### src/rtl/clk_div_sched.sv
// Programmable clock divider: registered div_clk plus a one-cycle tick in the last cycle of each period.
// Latency: div_clk/busy rise the cycle after a start is accepted; divisor changes and stops land at the next period wrap.
// Backpressure: cfg_ready drops while a change/stop is pending and returns on the wrap that applies it.
//
// Ports:
//   clk, rst_n          system clock, asynchronous active-low reset
//   cfg_valid/cfg_ready configuration handshake (cfg_ready combinational from state)
//   cfg_run, cfg_div    1 = run with divisor cfg_div, 0 = stop at the next boundary
//   div_clk, tick       divided clock and end-of-period tick (both registered)
//   busy, cfg_err       divider active; one-cycle pulse for a rejected divisor (< 2)
//
// Build option: define CLK_DIV_AUTOSTART_EN to leave reset already running at DEFAULT_DIV.
module clk_div_sched #(
    parameter int unsigned      CNT_W       = 32,
    parameter logic [CNT_W-1:0] DEFAULT_DIV = CNT_W'(500000)
) (
    input  logic             clk,
    input  logic             rst_n,
    input  logic             cfg_valid,
    output logic             cfg_ready,
    input  logic             cfg_run,
    input  logic [CNT_W-1:0] cfg_div,
    output logic             div_clk,
    output logic             tick,
    output logic             busy,
    output logic             cfg_err
);

    typedef enum logic [1:0] {
        ST_STOP = 2'd0,
        ST_RUN  = 2'd1,
        ST_PEND = 2'd2
    } state_t;

`ifdef CLK_DIV_AUTOSTART_EN
    localparam state_t RST_STATE = ST_RUN;
    localparam logic   RST_BOOT  = 1'b1;
`else
    localparam state_t RST_STATE = ST_STOP;
    localparam logic   RST_BOOT  = 1'b0;
`endif

    state_t           state_q, state_d;
    logic [CNT_W-1:0] cnt_q, cnt_d;
    logic [CNT_W-1:0] div_q, div_d;
    logic [CNT_W-1:0] nxt_div_q, nxt_div_d;
    logic             nxt_run_q, nxt_run_d;
    logic             div_clk_q, div_clk_d;
    logic             tick_q, tick_d;
    logic             cfg_err_q, cfg_err_d;
    // boot_q covers the first cycle after reset when starting automatically:
    // cnt is held at 0 for one edge so the first period is full length.
    logic             boot_q, boot_d;

    logic             xfer;
    logic             div_ok;
    logic             wrap;
    logic [CNT_W-1:0] cnt_inc;
    logic [CNT_W:0]   hi_d;

    assign cfg_ready = (state_q != ST_PEND) && !boot_q;
    assign busy      = (state_q != ST_STOP) && !boot_q;
    assign div_clk   = div_clk_q;
    assign tick      = tick_q;
    assign cfg_err   = cfg_err_q;

    assign xfer    = cfg_valid && cfg_ready;
    assign div_ok  = cfg_div >= CNT_W'(2);
    assign wrap    = cnt_q == (div_q - CNT_W'(1));
    assign cnt_inc = wrap ? '0 : cnt_q + CNT_W'(1);

    always_comb begin
        state_d   = state_q;
        cnt_d     = cnt_q;
        div_d     = div_q;
        nxt_div_d = nxt_div_q;
        nxt_run_d = nxt_run_q;
        cfg_err_d = 1'b0;
        boot_d    = 1'b0;
        div_clk_d = 1'b0;
        tick_d    = 1'b0;
        hi_d      = '0;

        case (state_q)
            ST_STOP: begin
                cnt_d = '0;
                if (xfer && cfg_run) begin
                    if (div_ok) begin
                        div_d   = cfg_div;
                        state_d = ST_RUN;
                    end else begin
                        cfg_err_d = 1'b1;
                    end
                end
            end
            ST_RUN: begin
                cnt_d = boot_q ? '0 : cnt_inc;
                if (xfer) begin
                    if (cfg_run && !div_ok) begin
                        cfg_err_d = 1'b1;
                    end else begin
                        nxt_run_d = cfg_run;
                        nxt_div_d = cfg_div;
                        state_d   = ST_PEND;
                    end
                end
            end
            ST_PEND: begin
                cnt_d = cnt_inc;
                if (wrap) begin
                    if (nxt_run_q) begin
                        div_d   = nxt_div_q;
                        state_d = ST_RUN;
                    end else begin
                        state_d = ST_STOP;
                    end
                end
            end
            default: begin
                cnt_d   = '0;
                state_d = ST_STOP;
            end
        endcase

        // Outputs are registered from the next counter/divisor so they line up
        // with cnt_q in the same cycle. hi is computed one bit wider so that
        // div = 2^CNT_W-1 does not overflow.
        hi_d = ({1'b0, div_d} + (CNT_W+1)'(1)) >> 1;
        if (state_d != ST_STOP) begin
            div_clk_d = {1'b0, cnt_d} < hi_d;
            tick_d    = cnt_d == (div_d - CNT_W'(1));
        end
    end

    always_ff @(posedge clk or negedge rst_n) begin
        if (!rst_n) begin
            state_q   <= RST_STATE;
            cnt_q     <= '0;
            div_q     <= DEFAULT_DIV;
            nxt_div_q <= DEFAULT_DIV;
            nxt_run_q <= 1'b0;
            div_clk_q <= 1'b0;
            tick_q    <= 1'b0;
            cfg_err_q <= 1'b0;
            boot_q    <= RST_BOOT;
        end else begin
            state_q   <= state_d;
            cnt_q     <= cnt_d;
            div_q     <= div_d;
            nxt_div_q <= nxt_div_d;
            nxt_run_q <= nxt_run_d;
            div_clk_q <= div_clk_d;
            tick_q    <= tick_d;
            cfg_err_q <= cfg_err_d;
            boot_q    <= boot_d;
        end
    end

endmodule

### config.mk
export PLATFORM = ihp-sg13g2
export DESIGN_NAME = clk_div_sched
export DESIGN_NICKNAME = d
export VERILOG_FILES = /design/src/rtl/clk_div_sched.sv
export SDC_FILE = /design/constraint.sdc
export NUM_CORES = 1
export LEC_CHECK = 0
export BUFFER_PORTS_ARGS = -buffer_cell sg13g2_buf_2
export CAP_MARGIN = 40
export CORE_ASPECT_RATIO = 1.25
export CORE_UTILIZATION = 64
export CTS_BUF_LIST = sg13g2_buf_2
export DETAILED_ROUTE_END_ITERATION = 10
export HOLD_SLACK_MARGIN = 0.02
export PLACE_DENSITY = 0.85
export SLEW_MARGIN = 20
export SYNTH_ARGS = -nofsm -noshare
export SYNTH_HDL_FRONTEND = slang
export SYNTH_SLANG_ARGS = --single-unit
### constraint.sdc
create_clock -name clk -period 5.3 [get_ports clk]
set_input_delay 0.53 -clock clk [delete_from_list [all_inputs] [get_ports clk]]
set_output_delay 0.53 -clock clk [all_outputs]
set_load 0.005 [all_outputs]
==> qor.yml, run 1 <==
cp-end-kind: "register"
drv_slew: 0
finalHoldViolations: 0
cts_tree: "built"
maxCapViolations: 0
worstSetupPathType: "register to register"
syn_area_um2: 15400
rows: 45
worstPathRequired_ns: 5.52
holdBufCountCts: 0
grt_pass1_vias: 7740
syn_to_final_growth_pct: 1.33
metal2_length_um: 16900
grt_max_degree: 17
synth_comb_area_leader: "simple AND/OR/NAND/NOR gates"
globalplace.congestion: 0.486
via_per_inst: 7.29
finalClockSkew_ns: 0.0289
stdcell_count: 1148
synth_flop_cell: "dfrbpq_1"
synth-compound-area-share_pct: 13.6
diodes: 0
grt_overflow: 0
synth_cell_types: 38
portBuffers: 40
die_w_um: 174
clk_pin_slew_ns: 0.09
utilization_pct: 66.4
hold_class: "primary input to register"
worstPathBufferInverterCount: 4
syn_avg_cell_area_um2: 13.9
worst_slew_pin_slew_ns: 0.581
ys_seq_elements: 102
power_leakage_nw: 557
drive_gt1_share_pct: 8.01
htreeDepth: 4
layout.nets: 1176
n_tap_cell: 0
dp.cells: 1115
intPower_w: 0.00205
failed_checks: "max-fanout violations"
syn_inst: 1106
grt_pass1_wl_um: 51700
cp_top_family: "simple AND/OR/NAND/NOR gates"
fmax_mhz: 203
drtPass1Iterations: 5
cts_buffers: 17
period_share_pct: 92.9
antenna_left: 0
ys_seq_area_share_pct: 32.5
antenna_found_initial: 0
setup_ws_ns: 0.374
post-place-ws_ns: 0.306
arrival_ns: 5.15
cts_max_path_buffers: 2
grt_usage_pct: 12.2
relSlewSlack_pct: 76.8
die_area_um2: 36200
cts.sinks: 102
io_pins: 41
start_kind: "register"
pwr_density_cell_nw_per_um2: 215
power.net_switching_w: 0.00130
ir_drop_v: 0.00321
postLayoutCellArea_um2: 15600
slowest_stage: "a221oi_1"
synthesis.nets: 1142
drt-total-wl_um: 33200
coreArea_um2: 23500
power_frac_clock_pct: 7.4
critical_path.max_stage_delay_ns: 0.35
route.metal3.wl_um: 13000
drc_errors: 0
wl_metal4_um: 3160
vias: 8370
final_cell_mix: "dfrbpq_1, nor2_1, inv_1, xnor2_1, buf_1"
yosys_warnings: 1
cp_max_fo: 8
insertion_delay_ns: 0.37
status: "complete, but fails checks"
setup_viol: 0
rsz0062_at_grt: "no"
finalSetupTns_ns: 0
drt_iter0_drc: 744
dp_hpwl_um: 26800
period_needed_ns: 4.93
drv_fanout: 1
cts-root-buf: "buf_2"
p_comb_share_pct: 47.6
final_common_cell: "dfrbpq_1"
synthSimpleGateAreaFrac_pct: 30.1
sw_frac_of_total_pct: 38.9
seqPwrFrac_pct: 45.1
wl_per_cell_um: 28.9
initial_core_util_pct: 65.5
synthMuxAreaShare_pct: 5.07
synth-xor-area-share_pct: 9.90
postPlaceCellArea_um2: 15300
die_h_um: 208
## power by group through the flow
stage / registers [W] / clock network, W / logic [W]
floorplan: 0.00145 / 0 / 0.00130
detailed placement: 0.00153 / 0 / 0.00154
global route: 0.00152 / 0.000274 / 0.00174
finish: 0.00151 / 0.000246 / 0.00159
CTS: 0.00150 / 0.000249 / 0.00155
global placement: 0.00152 / 0 / 0.00150
## synth_stat cells, types with 30 or more instances
master | number | area [µm²]
xor2_1 | 35 | 508
a22oi_1 | 33 | 358
nand4_1 | 31 | 337
nor4_1 | 30 | 327
nor3_1 | 36 | 327
a21oi_1 | 48 | 435
nand2_1 | 66 | 479
mux2_1 | 43 | 780
a221oi_1 | 35 | 508
buf_1 | 54 | 392
and2_1 | 41 | 372
nand3_1 | 54 | 490
dfrbpq_1 | 102 | 5000
xnor2_1 | 70 | 1020
nor2_1 | 94 | 682
inv_1 | 74 | 403
o21ai_1 | 62 | 562
## timing repair
item | 4_1_cts | 5_1_grt
resized for setup | 0 | 1
setup buffers | 0 | 6
setup endpoints to repair | 0 | 2
## per-layer routing
metal   GRT usage [%]  vias to the layer above  part of all wire (%)
Metal5              0                        -                  0.44
Metal1              -                     4014                     -
Metal2           33.6                     3844                    51
Metal4          0.873                       22                   9.5
Metal3           16.9                      490                    39
## worst paths after layout
kind / from / endpoint / slack [ns] / depth (start not counted)
max: div_q[1] / tick / 0.37 / 25
min: cfg_div[17] / nxt_div_q[17] / 0.32 / 2
max reg2reg: div_q[1] / tick / 0.37 / 25
min reg2reg: nxt_div_q[16] / nxt_div_q[16] / 0.33 / 2
max in group asynchronous: rst_n / cnt_q[24] / 3.94 / 5
min in group asynchronous: rst_n / div_q[6] / 0.42 / 1
## through the flow
step | total power [W] | hold slack (ns)
after global placement | 0.00302 | 0.292
after CTS | 0.00330 | 0.303
after floorplan | 0.00275 | 0.281
after detailed placement | 0.00307 | 0.294
after global routing | 0.00354 | 0.256
final | 0.00335 | 0.321
## logic make-up (layout without fill, tap and decap cells)
logic type	Yosys count	after routing
xor+xnor	105	105
compound gates	196	196
simple gates	483	483
buf+inv	177	219
flops	102	102
mux	43	43
## final cells by class
cell class | count | area, µm²
Sequential cell | 102 | 5000
Inverter | 80 | 450
Clock inverter | 10 | 54.4
Clock buffer | 17 | 154
Fill cell | 1225 | 7910
Timing Repair Buffer | 112 | 902
Multi-Input combinational cell | 827 | 9050
## flip-flops by register name, indices dropped and copies added (netlist names)
signal,flops
cfg_err,1
cnt_q,32
div_clk,1
div_q,32
nxt_div_q,32
nxt_run_q,1
state_q,2
tick,1
## worst register-to-register path, delay by kind of cell, from the launching register on
| kind | cells | stage delay (ns) |
|---|---|---|
| simple gates | 15 | 2.76 |
| compound gates | 4 | 1.03 |
| buf+inv | 4 | 0.60 |
| xor+xnor | 2 | 0.22 |
| flops | 1 | 0.20 |
(Power assumes the default switching activity.)
==> run 2: changes to the inputs <==
--- a/config.mk
+++ b/config.mk
@@ -8,11 +8,11 @@
 export BUFFER_PORTS_ARGS = -buffer_cell sg13g2_buf_2
 export CAP_MARGIN = 40
 export CORE_ASPECT_RATIO = 1.25
-export CORE_UTILIZATION = 64
+export CORE_UTILIZATION = 45
 export CTS_BUF_LIST = sg13g2_buf_2
 export DETAILED_ROUTE_END_ITERATION = 10
 export HOLD_SLACK_MARGIN = 0.02
-export PLACE_DENSITY = 0.85
+export PLACE_DENSITY = 0.63
 export SLEW_MARGIN = 20
 export SYNTH_ARGS = -nofsm -noshare
 export SYNTH_HDL_FRONTEND = slang
==> qor.yml, run 2 (synthesis gave the netlist of run 1 again) <==
status: "complete, but fails checks"
failed_checks: "max-fanout violations"
busiest_layer: "Metal2"
diodes: 0
portBuffers: 40
io_pins: 41
seqPwrFrac_pct: 45.1
power_leakage_nw: 1180
via_per_inst: 7.02
r2r_slack_ns: 0.43
drv_fanout: 1
holdWs_ns: 0.305
drc_errors: 0
relSlewSlack_pct: 79.0
drive_gt1_share_pct: 7.91
final_cell_mix: "dfrbpq_1, nor2_1, inv_1, buf_1, xnor2_1"
drt-total-wl_um: 34900
holdPathStages: 2
sw_frac_of_total_pct: 39.0
worstPathCellList: "or4_1 -> or4_1 -> nor4_1 -> mux2_1 -> nor4_1 -> and4_1 -> nand4_1 -> buf_1 -> a21oi_1 -> o21ai_1 -> inv_4 -> nand4_1 -> nor2_2 -> nand4_1 -> nor3_2 -> nand2_2 -> nor3_2 -> nand3_1 -> nor3_2 -> nand2_2 -> xnor2_1 -> nand3_1 -> a221oi_1"
maxCapViolations: 0
period_needed_ns: 4.87
grt_use_metal4_pct: 0.470
wl_metal4_um: 2020
setup_viol: 0
drv_slew: 0
insertion_delay_ns: 0.38
cts_buffers: 17
die_area_um2: 48500
p_comb_share_pct: 47.2
antenna_left: 0
arrival_ns: 5.09
post-place-ws_ns: 0.487
start_kind: "register"
stdcell_count: 1150
initial_core_util_pct: 45.7
power.net_switching_w: 0.00131
drtPass1Iterations: 5
pwr_density_cell_nw_per_um2: 215
clk_pin_slew_ns: 0.11
fmax_mhz: 205
grt_util_metal3_pct: 14.1
intPower_w: 0.00205
drt_iter0_drc: 597
grt_usage_pct: 9.67
layout.nets: 1178
critical_path.max_stage_delay_ns: 0.39
holdBufCountCts: 0
period_share_pct: 91.9
n_tap_cell: 0
setup_ws_ns: 0.429
coreArea_um2: 33700
dp.cells: 1122
rows: 54
cts_tree: "built"
power_frac_clock_pct: 7.7
top_regs: "cnt_q (32), div_q (32), nxt_div_q (32)"
cp_max_fo: 8
worst_slew_pin_slew_ns: 0.527
finalSetupTns_ns: 0
rsz0062_at_grt: "no"
finalClockSkew_ns: 0.0309
multi_input_area_um2: 9050
grt_max_degree: 17
cp-end-kind: "register"
cts.sinks: 102
finalHoldViolations: 0
reg2reg_to: "tick"
antenna_found_initial: 0
die_w_um: 200
r2r_cells: 23
final_common_cell: "dfrbpq_1"
grt_pass1_wl_um: 53700
wl_per_cell_um: 30.4
worstPathRequired_ns: 5.52
metal2_length_um: 18600
syn_to_final_growth_pct: 1.38
route.metal3.wl_um: 14300
htreeDepth: 4
dp_hpwl_um: 28600
fill_cells: 2094
globalplace.congestion: 0.556
crit-reg2reg-launch: "div_q[0]"
ir_drop_v: 0.00207
setup.worst_path.start: "div_q[0]"
seq_area_um2: 5000
cts_max_path_buffers: 2
metal2_usage_pct: 25.2
die_h_um: 242
grt_overflow: 0
endpoint: "tick"
vias: 8078
worstSetupPathType: "register to register"
grt_pass1_vias: 7774
cts-root-buf: "buf_2"
slowest_stage: "a21oi_1"
hold_class: "primary input to register"
-- run 2: changes by cell type in the layout (fill, tap and decap cells not counted), sizes merged --
cell and change:
buf +2
-- run 2: worst max-delay path, delay by kind of cell, from the launching register on --
kind                   cells  cell delay, ns
AO/OA/AOI/OAI              3            0.86
XOR/XNOR                   1            0.11
buffers and inverters      2            0.25
flip-flops                 1            0.28
multiplexers               1            0.20
AND/OR/NAND/NOR           16            3.04
-- run 2: stage by stage --
step           util [%]  instance area [µm²]  power [W]
2_1_floorplan         -                15400    0.00275
3_3_place_gp       45.6                15400    0.00309
5_1_grt            46.3                15600    0.00356
4_1_cts            46.2                15600    0.00334
6_report           46.3                15600    0.00335
3_5_place_dp       45.6                15400    0.00309
-- run 2: power by group through the flow --
stage	combinational (W)	sequential [W]	clock [W]
after detailed placement	0.00155	0.00154	0
after global routing	0.00174	0.00153	0.000292
after global placement	0.00155	0.00154	0
final	0.00158	0.00151	0.000258
after CTS	0.00156	0.00151	0.000262
after floorplan	0.00130	0.00145	0
-- run 2: per-layer routing --
layer | part of all wire [%] | vias up
Metal3 | 41 | 291
Metal4 | 5.8 | 4
Metal2 | 53 | 3783
Metal1 | - | 4000
Metal5 | 0.037 | -
-- run 2: layout make-up --
type                            count  share of cell area [%]
Multi-Input combinational cell    827                    57.9
Sequential cell                   102                    32.0
Timing Repair Buffer              114                    5.82
Inverter                           80                    2.88
Clock buffer                       17                   0.988
Clock inverter                     10                   0.349
-- run 2: repair_timing --
action | in CTS | in global routing
setup buffers | 0 | 1
endpoints found under the setup margin | 0 | 2
resized for setup | 0 | 1
-- run 2: how the worst min path moves through the flow --
stage	slack (ns)	end	from
3_5_place_dp	0.30	nxt_div_q[16]	nxt_div_q[16]
5_1_grt	0.23	nxt_div_q[16]	cfg_div[16]
4_1_cts	0.27	nxt_div_q[16]	cfg_div[16]
2_1_floorplan	0.28	nxt_div_q[13]	nxt_div_q[13]
6_report	0.30	nxt_div_q[16]	cfg_div[16]
3_3_place_gp	0.29	nxt_div_q[17]	nxt_div_q[17]
==> run 3: changes to the inputs <==
--- a/config.mk
+++ b/config.mk
@@ -17,3 +17,4 @@
 export SYNTH_ARGS = -nofsm -noshare
 export SYNTH_HDL_FRONTEND = slang
 export SYNTH_SLANG_ARGS = --single-unit
+export TNS_END_PERCENT = 50
==> constraint.sdc (replaced) <==
create_clock -name clk -period 5.3 [get_ports clk]
set_input_delay 0.265 -clock clk [delete_from_list [all_inputs] [get_ports clk]]
set_output_delay 0.265 -clock clk [all_outputs]
set_load 0.005 [all_outputs]
==> qor.yml, run 3 (synthesis gave the netlist of run 1 again) <==
setup_viol: 0
postCtsSetupBuffers: 0
failed_checks: "max-fanout violations"
htreeDepth: 4
wl_per_cell_um: 30.0
io_pins: 41
drive_gt1_share_pct: 7.77
final_cell_mix: "dfrbpq_1, nor2_1, inv_1, buf_1, xnor2_1"
grt_usage_pct: 9.65
min_from: "cfg_div[12]"
worst_slew_pin_slew_ns: 0.541
status: "complete, but fails checks"
via_per_inst: 6.94
rows: 54
worstSetupPathType: "register to register"
pwr_density_cell_nw_per_um2: 212
final_common_cell: "dfrbpq_1"
drc_errors: 0
vias: 8034
cp-end-kind: "register"
holdPathStages: 2
antenna_found_initial: 0
setup.worst_path.start: "div_q[0]"
clk_pin_slew_ns: 0.10
grt_overflow: 0
arrival_ns: 5.11
hold_class: "primary input to register"
drt_iter0_drc: 577
top_regs: "cnt_q (32), div_q (32), nxt_div_q (32)"
r2r_cells: 27
insertion_delay_ns: 0.38
die_area_um2: 48500
drt-total-wl_um: 34700
period_share_pct: 92.0
portBuffers: 40
drv_slew: 0
power_w: 0.00334
power_leakage_nw: 1170
worstPathRequired_ns: 5.53
period_needed_ns: 4.88
syn_to_final_growth_pct: 2.30
cts_max_path_buffers: 2
fmax_mhz: 205
cts-root-buf: "buf_2"
dp_hpwl_um: 28300
finalHoldViolations: 0
maxCapViolations: 0
start_kind: "register"
reg2reg_to: "div_clk"
grt_max_degree: 17
n_tap_cell: 0
initial_core_util_pct: 45.7
grt_pass1_wl_um: 53900
die_h_um: 242
rsz0062_at_grt: "yes"
utilization_pct: 46.7
relSlewSlack_pct: 78.4
coreArea_um2: 33700
grt_pass1_vias: 7974
layout.nets: 1186
ir_drop_v: 0.00353
die_w_um: 200
drtPass1Iterations: 5
cts.sinks: 102
holdPathEnd: "nxt_div_q[12]"
crit-reg2reg-launch: "div_q[0]"
cp_max_fo: 8
antenna_left: 0
cts_buffers: 17
diodes: 0
r2r_slack_ns: 0.42
finalClockSkew_ns: 0.0234
globalplace.congestion: 0.525
drv_fanout: 1
cts_tree: "built"
## run 3: cell count changes in the layout (fill, tap and decap cells not counted), sizes merged
| cell | previous run | this run |
|---|---|---|
| dlygate4sd3 | 0 | 10 |
| buf | 131 | 129 |
## run 3: layout make-up
type | instances | area, µm²
Inverter | 80 | 450
Sequential cell | 102 | 5000
Clock buffer | 17 | 154
Multi-Input combinational cell | 827 | 9050
Fill cell | 2071 | 18000
Clock inverter | 10 | 54.4
Timing Repair Buffer | 122 | 1050
## run 3: routing by layer
layer   GRT usage [%]  vias to the layer above  wire length, µm
Metal4          0.669                        0             2120
Metal3           14.4                      287            14300
Metal1              -                     4022                -
Metal5              0                        -                0
Metal2           24.6                     3725            18300
## run 3: through the flow
stage                     hold slack (ns)  instances  worst slack [ns]  TNS (ns)  area [µm²]
after floorplan                     0.281       1106              1.06         0       15400
final                              0.0820       1158             0.423         0       15800
after global placement              0.294       1121             0.599         0       15400
after global routing               0.0247       1158          -0.00734  -0.00734       15800
after CTS                          0.0230       1152             0.415         0       15600
after detailed placement            0.296       1121             0.504         0       15400
## run 3: timing repair
action / 4_1_cts / 5_1_grt
hold buffers: 4 / 6
endpoints found under the setup margin: 0 / 2
resized for setup: 0 / 1
hold endpoints to repair: 4 / 7
## run 3: power breakdown
part | internal (W) | switching (W)
sequential | 0.00136 | 0.000154
clock | 0.0000689 | 0.000180
combinational | 0.000619 | 0.000960
## run 3: critical path: stages (launching register included)
cell	delay, ns
dfrbpq_1	0.28
or4_1	0.32
or4_1	0.32
nor4_1	0.18
mux2_1	0.21
nor4_1	0.19
nand4_1	0.29
nor2_2	0.13
buf_1	0.18
a21oi_1	0.14
nand2_1	0.14
inv_2	0.08
nor2_1	0.12
nand4_1	0.15
buf_1	0.18
nor4_2	0.22
buf_1	0.19
nand4_1	0.31
nor3_2	0.22
nand3_1	0.15
a21oi_1	0.10
nor3_1	0.07
o21ai_1	0.09
a21oi_1	0.11
nor2_2	0.09
or2_1	0.09
a21oi_1	0.04
nor4_2	0.12
## run 3: worst max-delay path by stage
stage          endpoint  slack [ns]  cells after the start
2_1_floorplan      tick        1.06                     29
3_3_place_gp    div_clk        0.60                     25
3_5_place_dp    div_clk        0.50                     26
4_1_cts            tick        0.42                     25
5_1_grt         div_clk      -0.007                     27
6_report        div_clk        0.42                     27
